[src/rtl/uart_rx.sv]
// Fixed-baud UART receiver: 2-flop synchronised line, centre-of-slot sampling from a
// half-bit-slot counter, one-cycle ready / frame-error strobes.
module uart_rx #(
    parameter int p_BITSLOT_HALF_PERIOD = 8,
    parameter int p_DATA_BITS           = 8,
    parameter int p_STOP_BITS           = 1
) (
    input  logic                   i_clk,
    input  logic                   i_rst_n,
    input  logic                   i_rx,
    output logic [p_DATA_BITS-1:0] o_data,
    output logic                   o_data_ready,
    output logic                   o_frame_err
);

    localparam int H     = p_BITSLOT_HALF_PERIOD;
    localparam int D     = p_DATA_BITS;
    localparam int S     = p_STOP_BITS;
    localparam int CNT_W = $clog2(2 * H) + 1;
    localparam int MAXB  = (D > S) ? D : S;
    localparam int IDX_W = $clog2(MAXB) + 1;

    localparam logic [CNT_W-1:0] HALF_LOAD = CNT_W'(H - 1);
    localparam logic [CNT_W-1:0] SLOT_LOAD = CNT_W'(2 * H - 1);
    localparam logic [CNT_W-1:0] CNT_ONE   = CNT_W'(1);
    localparam logic [IDX_W-1:0] LAST_DATA = IDX_W'(D - 1);
    localparam logic [IDX_W-1:0] LAST_STOP = IDX_W'(S - 1);
    localparam logic [IDX_W-1:0] IDX_ONE   = IDX_W'(1);

    typedef enum logic [2:0] {
        IDLE,
        START,
        DATA,
        STOP,
        WAIT_IDLE
    } state_t;

    state_t           state_q, state_d;
    logic [CNT_W-1:0] cnt_q, cnt_d;
    logic [IDX_W-1:0] idx_q, idx_d;
    logic             err_q, err_d;
    logic             ready_d, ferr_d;
    logic             sample_data;
    logic [1:0]       sync_q;
    logic             rx_s;
    logic [D-1:0]     shift_q, shifted;

    // Synchroniser presets to the idle level so reset release never looks like a start edge
    always_ff @(posedge i_clk or negedge i_rst_n) begin
        if (!i_rst_n) begin
            sync_q <= 2'b11;
        end else begin
            sync_q <= {sync_q[0], i_rx};
        end
    end

    assign rx_s = sync_q[1];

    always_ff @(posedge i_clk or negedge i_rst_n) begin
        if (!i_rst_n) begin
            state_q      <= IDLE;
            cnt_q        <= '0;
            idx_q        <= '0;
            err_q        <= 1'b0;
            o_data_ready <= 1'b0;
            o_frame_err  <= 1'b0;
        end else begin
            state_q      <= state_d;
            cnt_q        <= cnt_d;
            idx_q        <= idx_d;
            err_q        <= err_d;
            o_data_ready <= ready_d;
            o_frame_err  <= ferr_d;
        end
    end

    always_comb begin
        state_d     = state_q;
        cnt_d       = cnt_q;
        idx_d       = idx_q;
        err_d       = err_q;
        ready_d     = 1'b0;
        ferr_d      = 1'b0;
        sample_data = 1'b0;
        case (state_q)
            IDLE: begin
                if (!rx_s) begin
                    state_d = START;
                    cnt_d   = HALF_LOAD;
                end
            end
            START: begin
                if (cnt_q != '0) begin
                    cnt_d = cnt_q - CNT_ONE;
                end else if (rx_s) begin
                    state_d = IDLE;
                end else begin
                    state_d = DATA;
                    idx_d   = '0;
                    cnt_d   = SLOT_LOAD;
                    err_d   = 1'b0;
                end
            end
            DATA: begin
                if (cnt_q != '0) begin
                    cnt_d = cnt_q - CNT_ONE;
                end else begin
                    sample_data = 1'b1;
                    cnt_d       = SLOT_LOAD;
                    if (idx_q == LAST_DATA) begin
                        state_d = STOP;
                        idx_d   = '0;
                    end else begin
                        idx_d = idx_q + IDX_ONE;
                    end
                end
            end
            STOP: begin
                if (cnt_q != '0) begin
                    cnt_d = cnt_q - CNT_ONE;
                end else if (idx_q == LAST_STOP) begin
                    // Last stop sample: the verdict includes this sample directly
                    state_d = WAIT_IDLE;
                    idx_d   = '0;
                    cnt_d   = '0;
                    if (err_q || !rx_s) begin
                        ferr_d = 1'b1;
                    end else begin
                        ready_d = 1'b1;
                    end
                end else begin
                    cnt_d = SLOT_LOAD;
                    idx_d = idx_q + IDX_ONE;
                    if (!rx_s) begin
                        err_d = 1'b1;
                    end
                end
            end
            WAIT_IDLE: begin
                if (rx_s) begin
                    state_d = IDLE;
                end
            end
            default: begin
                state_d = IDLE;
            end
        endcase
    end

    // LSB arrives first, so shift right and insert at the top
    always_comb begin
        shifted        = shift_q >> 1;
        shifted[D-1]   = rx_s;
    end

    always_ff @(posedge i_clk) begin
        if (sample_data) begin
            shift_q <= shifted;
        end
    end

    always_ff @(posedge i_clk or negedge i_rst_n) begin
        if (!i_rst_n) begin
            o_data <= '0;
        end else if (ready_d) begin
            o_data <= shift_q;
        end
    end

endmodule

[config.mk]
export PLATFORM = asap7
export DESIGN_NAME = uart_rx
export DESIGN_NICKNAME = d
export VERILOG_FILES = /design/src/rtl/uart_rx.sv
export SDC_FILE = /design/constraint.sdc
export NUM_CORES = 1
export LEC_CHECK = 0
export ABC_AREA = 1
export BUFFER_PORTS_ARGS = -buffer_cell BUFx4_ASAP7_75t_R
export CAP_MARGIN = 20
export CORE_UTILIZATION = 65
export CORNER = TC
export CTS_CLUSTER_SIZE = 16
export DETAILED_ROUTE_END_ITERATION = 16
export PLACE_DENSITY = 0.86
export SYNTH_ARGS = -nofsm -noshare
export SYNTH_HDL_FRONTEND = slang
export SYNTH_SLANG_ARGS = --single-unit
[constraint.sdc]
# times in ps, capacitances in fF
create_clock -name i_clk -period 470 [get_ports i_clk]
set_input_delay 117.5 -clock i_clk [delete_from_list [all_inputs] [get_ports i_clk]]
set_output_delay 117.5 -clock i_clk [all_outputs]
set_load 1 [all_outputs]
* Word-level counts from Yosys, hierarchy flattened
Cells that the tools add are included.
** Storage, ports and cells
- Register bits :: 33
- Input port bits :: 3
- Logic and storage cells :: 78
** Cells by class
- $add $sub $neg :: 2
- Equal/unequal tests :: 16
- Mux-type cells :: 39
- Reduce and logical (&&, ||, !) cells :: 12
** Operators by type and width (count)
- $mux 4 :: 7
- $mux 5 :: 5
- $mux 3 :: 7
- $ne 2x2->1 const B :: 10
- $pmux 5 s4 :: 1
- $mux 1 :: 15
- $pmux 3 s5 :: 1
- $pmux 4 s3 :: 1
- $reduce_and 7->1 :: 1
- $eq 3x2->1 const B :: 2
- $reduce_and 6->1 :: 1
- $reduce_and 5->1 :: 1
- $reduce_bool 5->1 :: 1
- $sub 5x1->5 const B :: 1
- $add 4x1->4 const B :: 1
- $eq 4x3->1 const B :: 1
- $logic_not 4->1 :: 1
- $reduce_bool 4->1 :: 1
- $eq 3x1->1 const B :: 1
- $eq 3x3->1 const B :: 1
- $logic_not 3->1 :: 1
- $ne 3x3->1 const B :: 1
- $reduce_and 3->1 :: 1
- $reduce_bool 3->1 :: 1
- 5 further kinds :: 5

* Longest topological paths before layout
- Depth in word-level cells :: 6
- Depth in mapped cells :: 9
- Depth with buffers taken out :: 7

* Worst setup path before layout
OpenSTA, ideal clock, no wires.
- Kind :: register -> register
- From :: reg cnt_q[0]
- To :: reg o_data[6]
- Setup time :: 21.2 ps
- Arrival time :: 245.5 ps
- Setup slack :: 203.3 ps
- Cell stages (with the launch flop) :: 8
- Path buffers :: 1
- Clock period less this slack :: 266.7 ps
- Cell sequence :: DFFASRHQNx1 -> NAND2x2 -> NOR2x2 -> NAND2x2 -> NOR2x2 -> BUFx12f -> AO21x2 -> NAND2x2
** On the way
- Word-level cells in the longest chain between the ends :: 3
** RTL lines
- start, declared :: line 39 : logic [CNT_W-1:0] cnt_q, cnt_d;
- start signal, assigned :: line 69 : cnt_q <= cnt_d;
- $reduce_bool 5->1 :: line 119 : if (cnt_q != '0) begin
- $mux 1 :: line 119
- $mux 1 :: line 85 : case (state_q)
- end signal, assigned :: line 166 : o_data <= shift_q;
- end, declared :: line 11 : output logic [p_DATA_BITS-1:0] o_data,
Every way passes these cells.
A chain may end at the register's enable or synchronous reset.

* Final worst setup path
- From :: reg state_q[1]
- To :: reg o_data[6]
** On the way
- Word-level cells in the longest chain between the ends :: 2
** RTL lines
- start, declared :: line 38 : state_t state_q, state_d;
- start signal, assigned :: line 68 : state_q <= state_d;
- $eq 3x2->1 :: line 85
- $mux 1 :: line 85
Every way passes these cells.

==> summary.md <==
| Metric | Value |
|---|---|
| Share of cells above drive strength 1 | 0.2016 |
| Clk slew on worst S/H paths | 36 ps |
| Nets | roughly 260 |
| RSZ-0062 raised after global routing | no |
| Mapped Cells | 215 |
| Worst skew pair latency | ~53 ps |
| Post-CTS Setup Bufs | 0 |
| Num CTS Buffers | 5 |
| Actual slew at the worst max-slew pin | between 100 and 150 ps |
| Hold buffers post-CTS | 0 |
| Largest family of logic cells by synthesized area | simple AND/OR/NAND/NOR gates |
| Io pins | 13 |
| P_int | between 150 and 200 µW |
| # diodes | 0 |
| Synthesized cell area | 29.58 µm² |
| Pwr per Cell Area | about 10000 nW/µm² |
| CTS H-tree lvls | 2 |
| Largest net degree at the start of global routing | 26 |
| CTS root buf | BUFx2 |
| Setup TNS | 0 ps |
| Pins Over Slew Limit | 0 |
| Die height | 8.746 µm |
| Switching power | 166.4 µW |
| Worst setup EP type | register |
| Core ar. | 43.39 µm² |
| Netlist cell types | 27 |
| Clock power share | 0.189 |
| VDD IR max | 2467 µV |
| GRT Util Overall | 0.07428 |
| Xor/xnor share of the synthesized area | 0.02169 |
| WP data arrival | 337 ps |
| Vias per cell | 5.841 |
| Final Util | 0.7692 |
| Max-Cap Viols | 0 |
| Normalized max-slew margin | 0.6235 |
| Via count | approximately 1800 |
| Status | finished clean |
| Post-synthesis register bit count | 33 |
| Die Width | about 8.7 µm |
| FP Rows | 24 |
| Overflow after GRT | 0 |
| Simple-gate share of the synthesized area | 0.3100 |
| # fillers | 210 |
| Setup CP Type | register to register |
| Layout area overhead | 12.81% |
| Routed wire length per instance | approximately 1.4 µm |
| Drt total wl | 409 µm |
| DRC | 0 |
| Skew final | ~6 ps |
| Post-Syn Area per Cell | approximately 0.14 µm² |
| CP max FO | 16 |
| FF-to-FF path depth | 7 |
| Antenna viol nets, final | 0 |
| Hold Crit Depth | 1 |
| Final setup vio count | 0 |
| Hold crit path type | register to register |
| Minimum clock period | 302.0 ps |
| First-pass GRT wire length | 733 µm |
| Clk buf depth | 2 |
| Required time of the critical path | 505 ps |
| Sequential Power Share | 0.329 |
| Syn. warnings | 1 |
| RD Place Congestion | between 0.5 and 0.6 |
| DRT iter0 DRCs | 16 |
| # port buffers | 12 |
| Comb pwr share | 0.482 |
| DRT Pass-1 Iters | 4 |
| HPWL Detailed | between 300 and 400 µm |
| Most frequent cells in the layout | 34 x INVx1, 25 x NOR2x1, 25 x DFFASRHQNx1, 25 x TIEHIx1, 22 x NAND2x1 |
| CTS Sinks | 33 |
| Final hold viol count | 0 |
| Vias in the first global route | 1663 |
| Die ar. | 76.49 µm² |
| CTS tree | built |
| Post-cts resize count | 0 |
| Pleak | 0.02371 µW |
| Starting density of the core | 0.6818 |
| Tcrit/Tclk final | 0.6425 |
| Sequential area share after synthesis | 0.3992 |
| Most common cell after layout, fill and taps aside | INVx1 |
| Startpoint class of the critical path | register |
| Max frequency | 3.312 GHz |
| Post-synthesis compound-gate area fraction | 0.1814 |
| Adder-cell share of the synthesized area | 0 |
| Switching Share | 0.4799 |
[stage by stage]
step | worst slack [ps] | area [µm²] | hold slack (ps) | total power [µW] | instances
global placement | 179.6 | 32.40 | 46.83 | 281.3 | 293
finish | 168.0 | 33.37 | 49.38 | 346.8 | 301
CTS | 169.0 | 33.37 | 50.20 | 348.0 | 301
floorplan | 203.3 | 30.63 | 46.63 | 273.1 | 239
global route | 156.5 | 33.37 | 49.89 | 360.7 | 301
detailed placement | 172.2 | 32.40 | 47.24 | 283.3 | 293
[worst paths after layout]
kind | start | end | slack, ps
worst max-delay path | state_q[1]$_DFFE_PN0P_ | o_data[6]$_DFFE_PN0P_ | 168
worst min-delay path | sync_q[0]$_DFF_PN1_ | sync_q[1]$_DFF_PN1_ | 49
worst max register to register | state_q[1]$_DFFE_PN0P_ | o_data[6]$_DFFE_PN0P_ | 168
worst min register to register | sync_q[0]$_DFF_PN1_ | sync_q[1]$_DFF_PN1_ | 49
max in group asynchronous | i_rst_n | sync_q[1]$_DFF_PN1_ | 361
min in group asynchronous | i_rst_n | idx_q[3]$_DFFE_PN0P_ | 66
[synth_stat cells, drive strengths merged]
cell | number | area (µm²)
AO21 | 20 | 1.779
AND3 | 3 | 0.2624
AOI21 | 9 | 1.050
INV | 37 | 1.691
BUF | 6 | 0.8602
XOR2 | 3 | 0.4811
AND2 | 5 | 0.4374
XNOR2 | 1 | 0.1604
OAI21 | 20 | 2.333
OA21 | 2 | 0.2041
TIEHI | 1 | 0.04374
NAND2 | 31 | 3.237
NOR3 | 3 | 0.6124
DFFASRHQN | 25 | 9.477
DFFHQN | 8 | 2.333
NOR2 | 30 | 2.916
AND4 | 1 | 0.1021
NAND3 | 10 | 1.604
[layout make-up]
class / instances / area, µm² / area share
Clock buffer: 6 / 0.8019 / 0.02403
Clock inverter: 2 / 0.1750 / 0.005242
Inverter: 37 / 1.691 / 0.05068
Multi-Input combinational cell: 138 / 15.18 / 0.4548
Sequential cell: 33 / 11.81 / 0.3539
Tap cell: 48 / 1.400 / 0.04194
Tie cell: 25 / 1.094 / 0.03277
Timing Repair Buffer: 12 / 1.225 / 0.03670
[power by group through the flow]
stage / combinational (µW) / sequential (µW) / clock (µW)
finish: 167 / 114 / 65.4
global route: 177 / 115 / 68.5
CTS: 168 / 114 / 66.2
detailed placement: 167 / 117 / 0
global placement: 165 / 116 / 0
floorplan: 167 / 106 / 0
[critical path, cell delays in order, from the launching register on]
cell and delay [ps]:
DFFASRHQNx1 108, INVx4 23, NAND2x2 17, NOR2x2 21, NAND2x2 20, NOR2x2 37, AO21x2 43, NAND2x2 10
[cells by family after synthesis]
kind of cell / after synthesis
AO/OA/AOI/OAI: 51
buffers and inverters: 43
flip-flops: 33
AND/OR/NAND/NOR: 83
XOR/XNOR: 4
other: 1
[flip-flops by register name, indices dropped and copies added (netlist names)]
| register | count |
|---|---|
| idx_q | 4 |
| sync_q | 2 |
| err_q | 1 |
| state_q | 3 |
| cnt_q | 5 |
| o_data_ready | 1 |
| o_frame_err | 1 |
| o_data | 8 |
| shift_q | 8 |
[routing by layer]
layer	GRT usage	vias to the layer above	part of all wire	routed length, µm
M7	0	-	0	0
M4	0.02198	11	0.078	32
M1	-	717	-	-
M2	0.1763	957	0.40	164
M6	0	0	0	0
M3	0.1459	73	0.50	206
M5	0.01796	0	0.015	6
Power figures use the tool's default switching activity.
